**src/rtl/fact_driver_if.sv**
```systemverilog
// Host command/response channel plus the raw Go/N/Out/Done/Error wires of the factorial unit.
// master: host + accelerator side; slave: fact_driver.
interface fact_driver_if;
  logic        cmd_valid;
  logic        cmd_ready;
  logic [3:0]  cmd_n;
  logic        rsp_valid;
  logic        rsp_ready;
  logic [31:0] rsp_data;
  logic [3:0]  rsp_n;
  logic        rsp_err;
  logic        rsp_tmo;
  logic        fu_go;
  logic [3:0]  fu_n;
  logic [31:0] fu_out;
  logic        fu_done;
  logic        fu_error;

  modport master (
    output cmd_valid, cmd_n, rsp_ready, fu_out, fu_done, fu_error,
    input  cmd_ready, rsp_valid, rsp_data, rsp_n, rsp_err, rsp_tmo, fu_go, fu_n
  );

  modport slave (
    input  cmd_valid, cmd_n, rsp_ready, fu_out, fu_done, fu_error,
    output cmd_ready, rsp_valid, rsp_data, rsp_n, rsp_err, rsp_tmo, fu_go, fu_n
  );
endinterface

```
**src/rtl/fact_driver.sv**
```systemverilog
// Command-side initiator for the factorial unit: one outstanding op, Go pulse, held response.
// Optional abort counter enabled by defining FACT_DRV_TIMEOUT_EN.
module fact_driver #(
  parameter int unsigned TIMEOUT_CYC = 255
) (
  input  logic          clk_i,
  input  logic          reset_ni,
  fact_driver_if.slave  bus,
  output logic          busy_o,
  output logic [2:0]    state_o
);

  typedef enum logic [2:0] {
    S_IDLE  = 3'd0,
    S_ARM   = 3'd1,
    S_ISSUE = 3'd2,
    S_WAIT  = 3'd3,
    S_RESP  = 3'd4
  } state_e;

  state_e      state_q;
  logic        cmd_ready_q;
  logic        fu_go_q;
  logic [3:0]  fu_n_q;
  logic        rsp_valid_q;
  logic [31:0] rsp_data_q;
  logic [3:0]  rsp_n_q;
  logic        rsp_err_q;

`ifdef FACT_DRV_TIMEOUT_EN
  localparam logic [7:0] TMO_LAST = 8'(TIMEOUT_CYC - 1);
  logic [7:0] tmo_cnt_q;
  logic       rsp_tmo_q;
  logic       tmo_hit;
  // Hit on the last counted cycle so RESP lands once TIMEOUT_CYC cycles have elapsed.
  assign tmo_hit = (tmo_cnt_q == TMO_LAST);
`else
  logic unused_tmo_cfg;
  assign unused_tmo_cfg = (TIMEOUT_CYC != 0);
`endif

  always_ff @(posedge clk_i or negedge reset_ni) begin
    if (!reset_ni) begin
      state_q     <= S_IDLE;
      cmd_ready_q <= 1'b0;
      fu_go_q     <= 1'b0;
      fu_n_q      <= '0;
      rsp_valid_q <= 1'b0;
      rsp_data_q  <= '0;
      rsp_n_q     <= '0;
      rsp_err_q   <= 1'b0;
`ifdef FACT_DRV_TIMEOUT_EN
      tmo_cnt_q   <= '0;
      rsp_tmo_q   <= 1'b0;
`endif
    end else begin
      fu_go_q <= 1'b0;
`ifdef FACT_DRV_TIMEOUT_EN
      if (state_q == S_ARM || state_q == S_WAIT) tmo_cnt_q <= tmo_cnt_q + 8'd1;
`endif
      case (state_q)
        S_IDLE: begin
          cmd_ready_q <= 1'b1;
          if (cmd_ready_q && bus.cmd_valid) begin
            fu_n_q      <= bus.cmd_n;
            rsp_n_q     <= bus.cmd_n;
            cmd_ready_q <= 1'b0;
            state_q     <= S_ARM;
`ifdef FACT_DRV_TIMEOUT_EN
            tmo_cnt_q   <= '0;
`endif
          end
        end
        // Hold off Go until the previous op's Done/Error has dropped.
        S_ARM: begin
          if (!bus.fu_done && !bus.fu_error) begin
            fu_go_q <= 1'b1;
            state_q <= S_ISSUE;
          end
`ifdef FACT_DRV_TIMEOUT_EN
          else if (tmo_hit) begin
            rsp_valid_q <= 1'b1;
            rsp_data_q  <= '0;
            rsp_err_q   <= 1'b1;
            rsp_tmo_q   <= 1'b1;
            state_q     <= S_RESP;
          end
`endif
        end
        S_ISSUE: state_q <= S_WAIT;
        S_WAIT: begin
          if (bus.fu_error) begin
            rsp_valid_q <= 1'b1;
            rsp_data_q  <= '0;
            rsp_err_q   <= 1'b1;
`ifdef FACT_DRV_TIMEOUT_EN
            rsp_tmo_q   <= 1'b0;
`endif
            state_q     <= S_RESP;
          end else if (bus.fu_done) begin
            rsp_valid_q <= 1'b1;
            rsp_data_q  <= bus.fu_out;
            rsp_err_q   <= 1'b0;
`ifdef FACT_DRV_TIMEOUT_EN
            rsp_tmo_q   <= 1'b0;
`endif
            state_q     <= S_RESP;
          end
`ifdef FACT_DRV_TIMEOUT_EN
          else if (tmo_hit) begin
            rsp_valid_q <= 1'b1;
            rsp_data_q  <= '0;
            rsp_err_q   <= 1'b1;
            rsp_tmo_q   <= 1'b1;
            state_q     <= S_RESP;
          end
`endif
        end
        S_RESP: begin
          if (bus.rsp_ready) begin
            rsp_valid_q <= 1'b0;
            cmd_ready_q <= 1'b1;
            state_q     <= S_IDLE;
          end
        end
        default: begin
          rsp_valid_q <= 1'b0;
          cmd_ready_q <= 1'b0;
          state_q     <= S_IDLE;
        end
      endcase
    end
  end

  assign bus.cmd_ready = cmd_ready_q;
  assign bus.fu_go     = fu_go_q;
  assign bus.fu_n      = fu_n_q;
  assign bus.rsp_valid = rsp_valid_q;
  assign bus.rsp_data  = rsp_data_q;
  assign bus.rsp_n     = rsp_n_q;
  assign bus.rsp_err   = rsp_err_q;
`ifdef FACT_DRV_TIMEOUT_EN
  assign bus.rsp_tmo   = rsp_tmo_q;
`else
  assign bus.rsp_tmo   = 1'b0;
`endif
  assign busy_o  = (state_q != S_IDLE);
  assign state_o = state_q;

endmodule

```
**src/flat_wrapper.sv**
```systemverilog
// flat-port wrapper written by rule: the top's interface ports become plain ports
module fact_driver_flat 
#(
  parameter int unsigned TIMEOUT_CYC = 255
)
  (clk_i, reset_ni, busy_o, state_o, bus_cmd_valid, bus_cmd_n, bus_rsp_ready, bus_fu_out, bus_fu_done, bus_fu_error, bus_cmd_ready, bus_rsp_valid, bus_rsp_data, bus_rsp_n, bus_rsp_err, bus_rsp_tmo, bus_fu_go, bus_fu_n);
  fact_driver_if bus_i ();
  input  logic clk_i;
  input  logic reset_ni;
  output logic busy_o;
  output logic [2:0] state_o;
  input wire logic [$bits(bus_i.cmd_valid)-1:0] bus_cmd_valid;
  input wire logic [$bits(bus_i.cmd_n)-1:0] bus_cmd_n;
  input wire logic [$bits(bus_i.rsp_ready)-1:0] bus_rsp_ready;
  input wire logic [$bits(bus_i.fu_out)-1:0] bus_fu_out;
  input wire logic [$bits(bus_i.fu_done)-1:0] bus_fu_done;
  input wire logic [$bits(bus_i.fu_error)-1:0] bus_fu_error;
  output wire logic [$bits(bus_i.cmd_ready)-1:0] bus_cmd_ready;
  output wire logic [$bits(bus_i.rsp_valid)-1:0] bus_rsp_valid;
  output wire logic [$bits(bus_i.rsp_data)-1:0] bus_rsp_data;
  output wire logic [$bits(bus_i.rsp_n)-1:0] bus_rsp_n;
  output wire logic [$bits(bus_i.rsp_err)-1:0] bus_rsp_err;
  output wire logic [$bits(bus_i.rsp_tmo)-1:0] bus_rsp_tmo;
  output wire logic [$bits(bus_i.fu_go)-1:0] bus_fu_go;
  output wire logic [$bits(bus_i.fu_n)-1:0] bus_fu_n;
  assign bus_i.cmd_valid = bus_cmd_valid;
  assign bus_i.cmd_n = bus_cmd_n;
  assign bus_i.rsp_ready = bus_rsp_ready;
  assign bus_i.fu_out = bus_fu_out;
  assign bus_i.fu_done = bus_fu_done;
  assign bus_i.fu_error = bus_fu_error;
  assign bus_cmd_ready = bus_i.cmd_ready;
  assign bus_rsp_valid = bus_i.rsp_valid;
  assign bus_rsp_data = bus_i.rsp_data;
  assign bus_rsp_n = bus_i.rsp_n;
  assign bus_rsp_err = bus_i.rsp_err;
  assign bus_rsp_tmo = bus_i.rsp_tmo;
  assign bus_fu_go = bus_i.fu_go;
  assign bus_fu_n = bus_i.fu_n;
  fact_driver #(.TIMEOUT_CYC(TIMEOUT_CYC)) u_core (.clk_i(clk_i), .reset_ni(reset_ni), .bus(bus_i), .busy_o(busy_o), .state_o(state_o));
endmodule
```
**config.mk**
```make
export PLATFORM = ihp-sg13g2
export DESIGN_NAME = fact_driver_flat
export DESIGN_NICKNAME = d
export VERILOG_FILES = /design/src/rtl/fact_driver_if.sv /design/src/rtl/fact_driver.sv /design/src/flat_wrapper.sv
export SDC_FILE = /design/constraint.sdc
export NUM_CORES = 1
export LEC_CHECK = 0
export ABC_AREA = 0
export BUFFER_PORTS_ARGS = -buffer_cell sg13g2_buf_2
export CAP_MARGIN = 0
export CELL_PAD_IN_SITES_DETAIL_PLACEMENT = 1
export CELL_PAD_IN_SITES_GLOBAL_PLACEMENT = 1
export CORE_MARGIN = 17
export CORE_UTILIZATION = 30
export DETAILED_ROUTE_END_ITERATION = 8
export MAX_ROUTING_LAYER = Metal4
export PLACE_DENSITY_LB_ADDON = 0.1
export SYNTH_ARGS = -nofsm -noshare
export SYNTH_HDL_FRONTEND = slang
export SYNTH_SLANG_ARGS = --single-unit
```
**constraint.sdc**
```tcl
create_clock -name clk_i -period 1.8 [get_ports clk_i]
set_input_delay 0.09 -clock clk_i [delete_from_list [all_inputs] [get_ports clk_i]]
set_output_delay 0.09 -clock clk_i [all_outputs]
set_load 0.005 [all_outputs]
```
**ihp-sg13g2_excerpts/config.mk**
```make
# Excerpt of ihp-sg13g2/config.mk
# The design's config.mk overrides what is set with ?=.
export DONT_USE_CELLS += \
sg13g2_lgcp_1 \
sg13g2_sighold \
sg13g2_slgcp_1 \
sg13g2_dfrbp_2
export IO_PLACER_V ?= Metal2
export IO_PLACER_H ?= Metal3
export MIN_ROUTING_LAYER    ?= Metal2
export MAX_ROUTING_LAYER    ?= Metal5
```
**ihp-sg13g2_excerpts/tech.lef**
```lef
# Excerpt of ihp-sg13g2/lef/sg13g2_tech.lef
LAYER Metal2
  TYPE ROUTING ;
  DIRECTION VERTICAL ;
  PITCH 0.48 ;
  WIDTH 0.20 ;
END Metal2
LAYER Metal3
  TYPE ROUTING ;
  DIRECTION HORIZONTAL ;
  PITCH 0.42 ;
  WIDTH 0.20 ;
END Metal3
LAYER Metal4
  TYPE ROUTING ;
  DIRECTION VERTICAL ;
  PITCH 0.48 ;
  WIDTH 0.20 ;
END Metal4
LAYER Metal5
  TYPE ROUTING ;
  DIRECTION HORIZONTAL ;
  PITCH 0.42 ;
  WIDTH 0.20 ;
END Metal5
# Excerpt of ihp-sg13g2/lef/sg13g2_stdcell.lef
SITE CoreSite
  CLASS CORE ;
  SIZE 0.48 BY 3.78 ;
END CoreSite
```
**ihp-sg13g2_excerpts/setRC.tcl**
```tcl
# Excerpt of ihp-sg13g2/setRC.tcl
# Resistance in kohm and capacitance in pF, per um of wire. Final timing uses extracted values instead.
set_layer_rc -layer Metal2 -resistance 2.53519E-03 -capacitance 1.69121E-04
set_layer_rc -layer Metal3 -resistance 1.54329E-03 -capacitance 1.82832E-04
set_layer_rc -layer Metal4 -resistance 6.31424E-04 -capacitance 1.66454E-04
set_layer_rc -layer Metal5 -resistance 6.84051E-04 -capacitance 8.57431E-05
set_wire_rc -signal -resistance 2.07259E-03 -capacitance 1.73072E-04
set_wire_rc -clock -resistance 2.48603E-03 -capacitance 1.44812E-04
```
**ihp-sg13g2_excerpts/cells.lib**
```liberty
/* An excerpt, not the whole library; the values are those that the flow read. Cells: for some kinds
   of gate, the type with the most instances after synthesis of run 1. It also covers part of the
   worst setup path after synthesis of run 1. Some of that path's arcs have their delay table, in
   full. The other tables are samples, cut to their first index points. Other cells, attributes and
   tables are omitted. */
/* ihp-sg13g2/lib/sg13g2_stdcell_typ_1p20V_25C.lib */
library (sg13g2_stdcell_typ_1p20V_25C) {
  delay_model : table_lookup;
  capacitive_load_unit (1,pf);
  leakage_power_unit : "1pW";
  time_unit : "1ns";
  voltage_unit : "1V";
  nom_temperature : 25;
  nom_voltage : 1.2;
  operating_conditions (sg13g2_stdcell_typ_1p20V_25C) {
    process : 1;
    temperature : 25;
    voltage : 1.2;
  }
  lu_table_template (TIMING_DELAY_7x7ds1) {
    variable_1 : input_net_transition;
    variable_2 : total_output_net_capacitance;
  }
  power_lut_template (passive_POWER_7x1ds1) {
    variable_1 : input_transition_time;
  }
  cell (sg13g2_buf_1) {
    area : 7.2576;
    cell_leakage_power : 110.317;
    pin (X) {
      direction : "output";
      function : "A";
      max_capacitance : 0.3;
    }
    pin (A) {
      direction : "input";
      capacitance : 0.00226339;
    }
  }
  cell (sg13g2_dfrbpq_1) {
    area : 48.9888;
    cell_leakage_power : 510.516;
    pin (Q) {
      direction : "output";
      function : "IQ";
      max_capacitance : 0.3;
      timing () {
        related_pin : "CLK";
        timing_sense : non_unate;
        timing_type : rising_edge;
        cell_rise (TIMING_DELAY_7x7ds1) {
          index_1 ("0.0186, 0.0966, 0.174, 0.3294, 0.6408, 1.263, 2.5074");
          index_2 ("0.001, 0.0234, 0.039, 0.0648, 0.108, 0.18, 0.3");
          values ( \
            "0.156312, 0.221556, 0.264872, 0.336742, 0.456284, 0.655461, 0.98727", \
            "0.193883, 0.259702, 0.303134, 0.374646, 0.494267, 0.693571, 1.02603", \
            "0.219552, 0.28525, 0.328671, 0.400172, 0.519756, 0.718981, 1.05283", \
            "0.258003, 0.323679, 0.367198, 0.438686, 0.558207, 0.75734, 1.0894", \
            "0.313349, 0.378983, 0.422406, 0.494019, 0.613563, 0.812697, 1.14462", \
            "0.389671, 0.455303, 0.498808, 0.570266, 0.689911, 0.889149, 1.22102", \
            "0.492522, 0.55849, 0.601935, 0.673454, 0.793027, 0.992345, 1.32417" \
          );
        }
      }
    }
    pin (CLK) {
      direction : "input";
      capacitance : 0.00276968;
      internal_power () {
        rise_power (passive_POWER_7x1ds1) {
          index_1 ("0.0186, 0.0966");
          values ( \
            "0.0110468, 0.0106605" \
          );
        }
      }
    }
    pin (D) {
      direction : "input";
      capacitance : 0.00141962;
    }
    pin (RESET_B) {
      direction : "input";
      capacitance : 0.00508666;
    }
    ff (IQ,IQN) {
      clear : "RESET_B'";
      clocked_on : "CLK";
      next_state : "D";
    }
  }
  cell (sg13g2_mux2_1) {
    area : 18.144;
    cell_leakage_power : 246.339;
    pin (X) {
      direction : "output";
      function : "(!S*A0)+(S*A1)";
      max_capacitance : 0.3;
    }
    pin (A0) {
      direction : "input";
      capacitance : 0.00278055;
    }
    pin (A1) {
      direction : "input";
      capacitance : 0.00288461;
    }
    pin (S) {
      direction : "input";
      capacitance : 0.00505031;
    }
  }
  cell (sg13g2_nand3b_1) {
    area : 12.7008;
    pin (Y) {
      direction : "output";
      function : "!(!A_N*B*C)";
      max_capacitance : 0.3;
      timing () {
        related_pin : "C";
        timing_sense : negative_unate;
        timing_type : combinational;
        cell_fall (TIMING_DELAY_7x7ds1) {
          index_1 ("0.0186, 0.0966, 0.174, 0.3294, 0.6408, 1.263, 2.5074");
          index_2 ("0.001, 0.0234, 0.039, 0.0648, 0.108, 0.18, 0.3");
          values ( \
            "0.0602347, 0.196311, 0.289526, 0.443685, 0.701302, 1.13078, 1.84671", \
            "0.0852217, 0.226951, 0.320666, 0.475036, 0.733121, 1.16292, 1.87931", \
            "0.10193, 0.253028, 0.347963, 0.502714, 0.761096, 1.19073, 1.90678", \
            "0.125252, 0.297875, 0.3982, 0.556315, 0.81563, 1.24579, 1.96327", \
            "0.156048, 0.372453, 0.48493, 0.655241, 0.923731, 1.35708, 2.07363", \
            "0.194118, 0.488339, 0.623842, 0.820704, 1.115, 1.57035, 2.29791", \
            "0.252543, 0.653643, 0.835225, 1.07949, 1.42691, 1.93549, 2.71271" \
          );
        }
      }
    }
    pin (A_N) {
      direction : "input";
      capacitance : 0.00222256;
    }
    pin (B) {
      direction : "input";
      capacitance : 0.00297309;
    }
    pin (C) {
      direction : "input";
      capacitance : 0.00298984;
    }
  }
  cell (sg13g2_nor2b_1) {
    area : 9.072;
    cell_leakage_power : 130.258;
    pin (Y) {
      direction : "output";
      function : "!(A+!B_N)";
      max_capacitance : 0.3;
    }
    pin (A) {
      direction : "input";
      capacitance : 0.00292348;
    }
    pin (B_N) {
      direction : "input";
      capacitance : 0.00226593;
    }
  }
}
```
; Use of the excerpt's cells after synthesis of run 1
[synth_cells_by_type]
columns = cell_type, n, area_um2
row1 = dfrbpq_1, 43, 2106.5
row2 = nor2b_1, 33, 299.4
row3 = mux2_1, 32, 580.6
row4 = buf_1, 8, 58.1
row5 = nand3b_1, 1, 12.7
row6 = other types (19), 35, 515.3
row7 = all cells, 152, 3572.6

; Slew, load and delay along the worst setup path after synthesis of run 1
; No wires, ideal clock.
[synth_path_start]
path_type = register to register
launch_clk_at_ns = 0.0000
[synth_arcs]
columns = cell_type, pins, edge_in_out, input_slew_ns, fanout, load_cap_pF, cell_delay_ns, out_arrival_ns
row1 = dfrbpq_1, CLK to Q, rise to rise, 0.0000, 2, 0.0137, 0.1843, 0.1843
row2 = buf_8, A to X, rise to rise, 0.0659, 8, 0.0264, 0.0888, 0.2731
row3 = nand3b_1, C to Y, rise to fall, 0.0287, 3, 0.0118, 0.1292, 0.4024
row4 = nor2_2, B to Y, fall to rise, 0.1315, 1, 0.0087, 0.0872, 0.4896
row5 = buf_8, A to X, rise to rise, 0.0724, 7, 0.0724, 0.1102, 0.5998
row6 = buf_16, A to X, rise to rise, 0.0507, 10, 0.0510, 0.0814, 0.6812
row7 = mux2_1, S to X, rise to fall, 0.0280, 1, 0.0014, 0.1439, 0.8251
[synth_path_end]
arrival_ns = 0.8251
t_required_ns = 1.6782
slack_ns = 0.8531

==> impl_metrics.yaml, run 1 <==
power:
  vdd_ir_drop_max_mv: 6.05
  power_density_nw_per_um2: 765
  finalPower_mw: 3.38
  power_leakage_nw: 444
clock_tree:
  path_clk_slew_ns: 0.04
  postCtsSetupRepairBufs: 0
  cts-resized-gates: 0
  cts_max_path_buffers: 2
  htree_num_levels: 3
  cts_tree: "built"
  cts_buffers: 9
  clock-sinks: 43
  insertion_delay_ns: 0.22
  root_buffer: "buf_4"
  ctsHoldBuffers: 0
floorplan:
  dieArea_um2: 20500
  design.core.area_um2: 11500
  pin_count: 91
  die_w_um: 143
  start_util: 0.311
  nWellTaps: 0
  std_cell_rows: 28
  die_h_um: 143
critical_path:
  cp_max_fo: 8
  r2r_slack_ns: 0.49
  rr_worst_depth: 5
  path_delay_family: "simple AND/OR/NAND/NOR gates"
  slowest_stage: "dfrbpq_1"
  cpMostUsedCell: "buf_2"
  critPathMaxStageDelay_ns: 0.27
  endpoint_kind: "flop"
  r2r-start: "u_core.state_o[1]"
  required_ns: 1.91
  start_kind: "flop"
  r2r-end: "u_core.bus.rsp_data[3]"
  crit_buf_inv: 2
  critPathKind: "flop to flop"
  worstPathCellList: "nand3b_1 -> nor2_2 -> buf_2 -> buf_2 -> mux2_1"
  cp_data_arrival_time_ns: 1.42
routing:
  wl_per_cell_um: 28.3
  route.detailed.drc: 0
  vias: 1331
  wirelength_mm: 7.33
  ant_nets: 0
  first_pass_iters: 3
  drtIter0Drc: 32
  vias_per_cell: 5.14
synth:
  avgSynthCellArea_um2: 23.5
  synth_fp_nets: 194
  synthesis.area_um2: 3570
  synthCells: 152
  yosysTopAreaCell: "dfrbpq_1"
  ys_seq_area_frac: 0.590
  yosys.area.top_type_share: 0.590
  ys.flop_type: "dfrbpq_1"
  synth_area_leaders: "dfrbpq_1 59%, mux2_1 16%, nor2b_1 8.4%"
  synth-seq-cells: 43
  synth_warnings: 1
  ys_types: 24
worst_hold_path:
  hp-start: "bus_cmd_n[3]"
  hold_path.class: "input port to flop"
  hold_end: "u_core.bus.rsp_n[3]"
  hold_depth: 2
timing:
  setup_tns_ns: 0
  holdWs_ns: 0.0601
  slew_headroom: 0.873
  drv_fanout: 0
  min_period_over_period: 0.727
  period_needed_ns: 1.31
  worst_slew_pin_slew_ns: 0.319
  finalSetupViolations: 0
  fin_ws_ns: 0.491
  max_freq_mhz: 764
  slew_violations: 0
  finalHoldViolCount: 0
  fin_skew_ns: 0.00468
  rsz0062_at_grt: "no"
cells_and_area:
  finalNetCount: 298
  nFillCells: 807
  area_growth_pct: 23.8
  register_area_um2: 2110
  drive_above_1_share: 0.413
  antenna_cells: 0
  instances_no_fill: 259
  multiInputGateArea_um2: 1190
grt:
  grt_use_total: 0.0690
  grt_first_pass_wirelength_mm: 10.9
  grt_antenna_before_repair: 0
  grt-ovfl-total: 0
  grt_pass1_vias: 1633
  grt_max_degree: 9
place:
  place_hpwl_mm: 5.93
  place.gp.congestion: 0.672
  dp_worst_setup_slack_ns: 0.477
  port_buffers: 89
  place_inst: 245
job:
  cap_viol_max_count: 0
outcome:
  status: "complete, no violations"
==> Yosys cell counts (3+ instances only) <==
| master | number |
|---|---|
| mux2_1 | 32 |
| inv_1 | 3 |
| buf_1 | 8 |
| nor2b_1 | 33 |
| dfrbpq_1 | 43 |
| nor3_1 | 3 |
| buf_16 | 3 |
| mux2_2 | 4 |
==> area by class of cell <==
| cell class | instances | share of cell area |
|---|---|---|
| Clock buffer | 9 | 0.0295 |
| Tie cell | 1 | 0.00164 |
| Timing Repair Buffer | 107 | 0.213 |
| Clock inverter | 5 | 0.00616 |
| Multi-Input combinational cell | 91 | 0.270 |
| Inverter | 3 | 0.00369 |
| Sequential cell | 43 | 0.476 |
==> stage by stage <==
stage               area [µm²]  utilization
CTS                       4420        0.385
finish                    4420        0.385
global placement          4260        0.371
global route              4420        0.385
detailed placement        4260        0.371
floorplan                 3570            -
==> metal layers <==
metal / track usage / wire, µm / vias up / share of wire
Metal3: 0.0860 / 3710 / 0 / 0.51
Metal5: - / 0 / - / 0
Metal2: 0.116 / 3610 / 585 / 0.49
Metal1: - / - / 746 / -
Metal4: 0 / 0 / 0 / 0
==> cells in the final DEF (no fill, tap or decap), types with 3 or more instances in the layout <==
master and n:
inv_1 8, buf_1 16, mux2_1 32, nor3_1 3, buf_2 91, mux2_2 4
nor2b_1 33, dfrbpq_1 43, buf_4 9
==> where the power goes <==
| group | total (mW) | internal, mW | switching, mW |
|---|---|---|---|
| sequential | 2.05 | 1.90 | 0.154 |
| clock | 0.400 | 0.192 | 0.208 |
| combinational | 0.931 | 0.593 | 0.338 |
==> cell families (layout without fill, tap and decap cells) <==
logic type / count (synthesis) / in the layout / synth area share
simple gates: 47 / 47 / 0.123
flops: 43 / 43 / 0.590
mux: 36 / 36 / 0.185
buf+inv: 17 / 124 / 0.0747
compound gates: 7 / 7 / 0.0213
other cells: 1 / 1 / 0.00203
xor+xnor: 1 / 1 / 0.00406
==> how the worst max path moves through the flow <==
stage                              end  cells past startpoint              start
2_1_floorplan  u_core.bus.rsp_data[11]                      6  u_core.state_o[0]
3_3_place_gp   u_core.bus.rsp_data[27]                      5  u_core.state_o[1]
3_5_place_dp   u_core.bus.rsp_data[24]                      5  u_core.state_o[1]
4_1_cts         u_core.bus.rsp_data[3]                      5  u_core.state_o[1]
5_1_grt         u_core.bus.rsp_data[3]                      5  u_core.state_o[1]
6_report        u_core.bus.rsp_data[3]                      5  u_core.state_o[1]
==> sequential cells by signal, summed over array words and instances (netlist names) <==
register / cells
u_core.bus.rsp_err: 1
u_core.state_o: 3
u_core.bus.rsp_valid: 1
u_core.bus.rsp_data: 32
u_core.bus.fu_go: 1
u_core.bus.rsp_n: 4
u_core.bus.cmd_ready: 1
No activity file was read; power rests on OpenSTA's default activity.
==> inputs of run 2 (changes only) <==
- ABC_AREA: 0 -> 1
- clock period: 1.8 -> 1.4 ns (I/O delays scaled with it)
==> impl_metrics.yaml, run 2 <==
outcome:
  status: "complete, no violations"
place:
  place_hpwl_mm: 6.69
  place.gp.congestion: 0.645
  postPlaceCellArea_um2: 4400
  port_buffers: 89
critical_path:
  r2r-start: "u_core.state_o[1]"
  cp_data_arrival_time_ns: 1.29
  slowest_stage: "dfrbpq_1"
  r2r_slack_ns: 0.22
  crit_buf_inv: 2
  start_kind: "flop"
  worstPathCellList: "nand3_1 -> nor2_2 -> buf_1 -> buf_2 -> nand3_1 -> o21ai_1"
  crit_start: "u_core.state_o[1]"
  critPathMaxStageDelay_ns: 0.27
  endpoint_kind: "flop"
  path_delay_family: "simple AND/OR/NAND/NOR gates"
  crit_path_end: "u_core.bus.rsp_data[4]"
  required_ns: 1.51
  cpMostUsedCell: "nand3_1"
  cp_num_cells: 6
  critPathKind: "flop to flop"
  rr_worst_depth: 6
  r2r-end: "u_core.bus.rsp_data[4]"
  cp_max_fo: 8
floorplan:
  design.core.area_um2: 11400
  dieArea_um2: 20200
  die_h_um: 142
  die_w_um: 142
  std_cell_rows: 28
  pin_count: 91
  nWellTaps: 0
  start_util: 0.309
synth:
  avgSynthCellArea_um2: 16.7
  ys_types: 17
  synth_simple_gate_area_frac: 0.171
  synth_fp_nets: 253
  yosysMostFrequentCell: "dfrbpq_1"
  muxShareOfSynthArea: 0.0207
  synth_area_leaders: "dfrbpq_1 60%, nand3_1 9.8%, o21ai_1 8.8%"
  yosys.area.top_type_share: 0.599
  ys_seq_area_frac: 0.599
  synthesis.area_um2: 3510
  synth-seq-cells: 43
  synth_comb_area_leader: "simple AND/OR/NAND/NOR gates"
  synth_warnings: 1
  synthXorXnorAreaFrac: 0
  synthCells: 211
  ys.flop_type: "dfrbpq_1"
  yosys-top-cells-count: "43 x dfrbpq_1, 39 x inv_1, 38 x nand3_1, 34 x o21ai_1, 18 x nand2_1"
  yosysTopAreaCell: "dfrbpq_1"
  synth_compound_area_frac: 0.0929
timing:
  min_period_over_period: 0.843
  period_needed_ns: 1.18
  slew_violations: 0
  finalSetupViolations: 0
  finalHoldViolCount: 0
  worst_slew_pin_slew_ns: 0.239
  max_freq_mhz: 848
  drv_fanout: 0
  fin_skew_ns: 0.00423
  rsz0062_at_grt: "no"
  setup_tns_ns: 0
  slew_headroom: 0.905
clock_tree:
  root_buffer: "buf_4"
  cts-resized-gates: 0
  cts_buffers: 9
  htree_num_levels: 3
  insertion_delay_ns: 0.23
  cts_max_path_buffers: 2
  path_clk_slew_ns: 0.05
  clock-sinks: 43
  cts_tree: "built"
routing:
  wl_per_cell_um: 24.2
  vias_per_cell: 5.05
  wl_metal3_mm: 3.72
  wl_metal2_mm: 4.50
  route.detailed.drc: 0
  vias: 1721
  wl_metal4_um: 33
  wirelength_mm: 8.25
  first_pass_iters: 3
  ant_nets: 0
  drtIter0Drc: 67
cells_and_area:
  finalNetCount: 380
  layout_commonest_cell: "buf_2"
  area_growth_pct: 36.1
  largest_register_ffs: 32
  drive_above_1_share: 0.317
  fin_area_um2: 4780
  fin_util: 0.420
  final_cell_mix: "93 x buf_2, 44 x inv_1, 43 x dfrbpq_1, 38 x nand3_1, 34 x o21ai_1"
  antenna_cells: 0
worst_hold_path:
  hold_path.class: "input port to flop"
power:
  power_density_nw_per_um2: 938
  vdd_ir_drop_max_mv: 5.63
  power_leakage_nw: 410
grt:
  grt_pass1_vias: 1926
  grt_use_total: 0.0782
  grt_first_pass_wirelength_mm: 12.4
  grt_max_degree: 9
  grt_antenna_before_repair: 0
  grt-ovfl-total: 0
job:
  cap_viol_max_count: 0
-- run 2: cell types whose count changed in the layout (fill, tap and decap cells not counted), moves of 4 or more --
cell	before	now
nor2_1	2	12
o21ai_1	2	34
dlygate4sd3_1	0	14
nor2b_1	33	2
mux2_1	32	4
nand2_1	2	18
nand3_1	0	38
inv_1	8	44
buf_1	16	20
mux2_2	4	0
-- run 2: routing by layer --
| layer | share of wire | global-route usage | up-vias |
|---|---|---|---|
| Metal1 | - | - | 962 |
| Metal2 | 0.55 | 0.139 | 754 |
| Metal3 | 0.45 | 0.0912 | 5 |
| Metal4 | 0.0040 | 0 | 0 |
| Metal5 | 0 | - | - |
-- run 2: how the worst min path moves through the flow --
| stage | from | endpoint | slack [ns] | cells after the start |
|---|---|---|---|---|
| 3_5_place_dp | bus_fu_out[6] | u_core.bus.rsp_data[6] | 0.25 | 3 |
| 2_1_floorplan | reset_ni | u_core.bus.cmd_ready | 0.17 | 0 |
| 3_3_place_gp | bus_fu_out[1] | u_core.bus.rsp_data[1] | 0.24 | 3 |
| 4_1_cts | bus_fu_out[17] | u_core.bus.rsp_data[17] | 0.0002 | 3 |
| 6_report | bus_fu_out[26] | u_core.bus.rsp_data[26] | 0.01 | 3 |
| 5_1_grt | bus_fu_out[0] | u_core.bus.rsp_data[0] | 0.002 | 3 |
-- run 2: kinds of logic (layout without fill, tap and decap cells) --
logic type | after synthesis | count (layout)
buffers and inverters | 55 | 185
other | 1 | 1
AOI/OAI and AO/OA | 36 | 36
and+or+nand+nor | 72 | 72
DFF | 43 | 43
muxes | 4 | 4
-- run 2: cell type report --
cell class | count | area (µm²)
multi-input combinational | 112 | 1000
clock buffer | 9 | 131
tie | 1 | 7.26
timing repair buffer | 131 | 1290
sequential | 43 | 2110
inverter | 40 | 220
fill | 813 | 6600
clock inverter | 5 | 27.2
-- run 2: through the flow --
stage / power [mW] / setup slack, ns / hold WS, ns / std cells
2_1_floorplan: 3.29 / 0.548 / 0.167 / 211
3_3_place_gp: 3.98 / 0.276 / 0.243 / 313
3_5_place_dp: 4.00 / 0.226 / 0.247 / 313
4_1_cts: 4.56 / 0.206 / 0.000166 / 333
5_1_grt: 4.80 / 0.0562 / 0.00179 / 341
6_report: 4.49 / 0.220 / 0.0120 / 341
-- run 2: where the power goes --
part / switching, mW / internal [mW]
combinational: 0.602 / 0.689
clock: 0.289 / 0.247
sequential: 0.209 / 2.45
total: 1.10 / 3.39
-- run 2: worst min-delay path: cells and delay by family --
kind	cells	cell delay (ns)
AOI/OAI and AO/OA	1	0.04
and+or+nand+nor	1	0.04
buffers and inverters	1	0.06
-- run 2: timing repair --
action	4_1_cts	5_1_grt
hold buffers	6	8
hold endpoints to repair	6	8
setup buffers	0	0
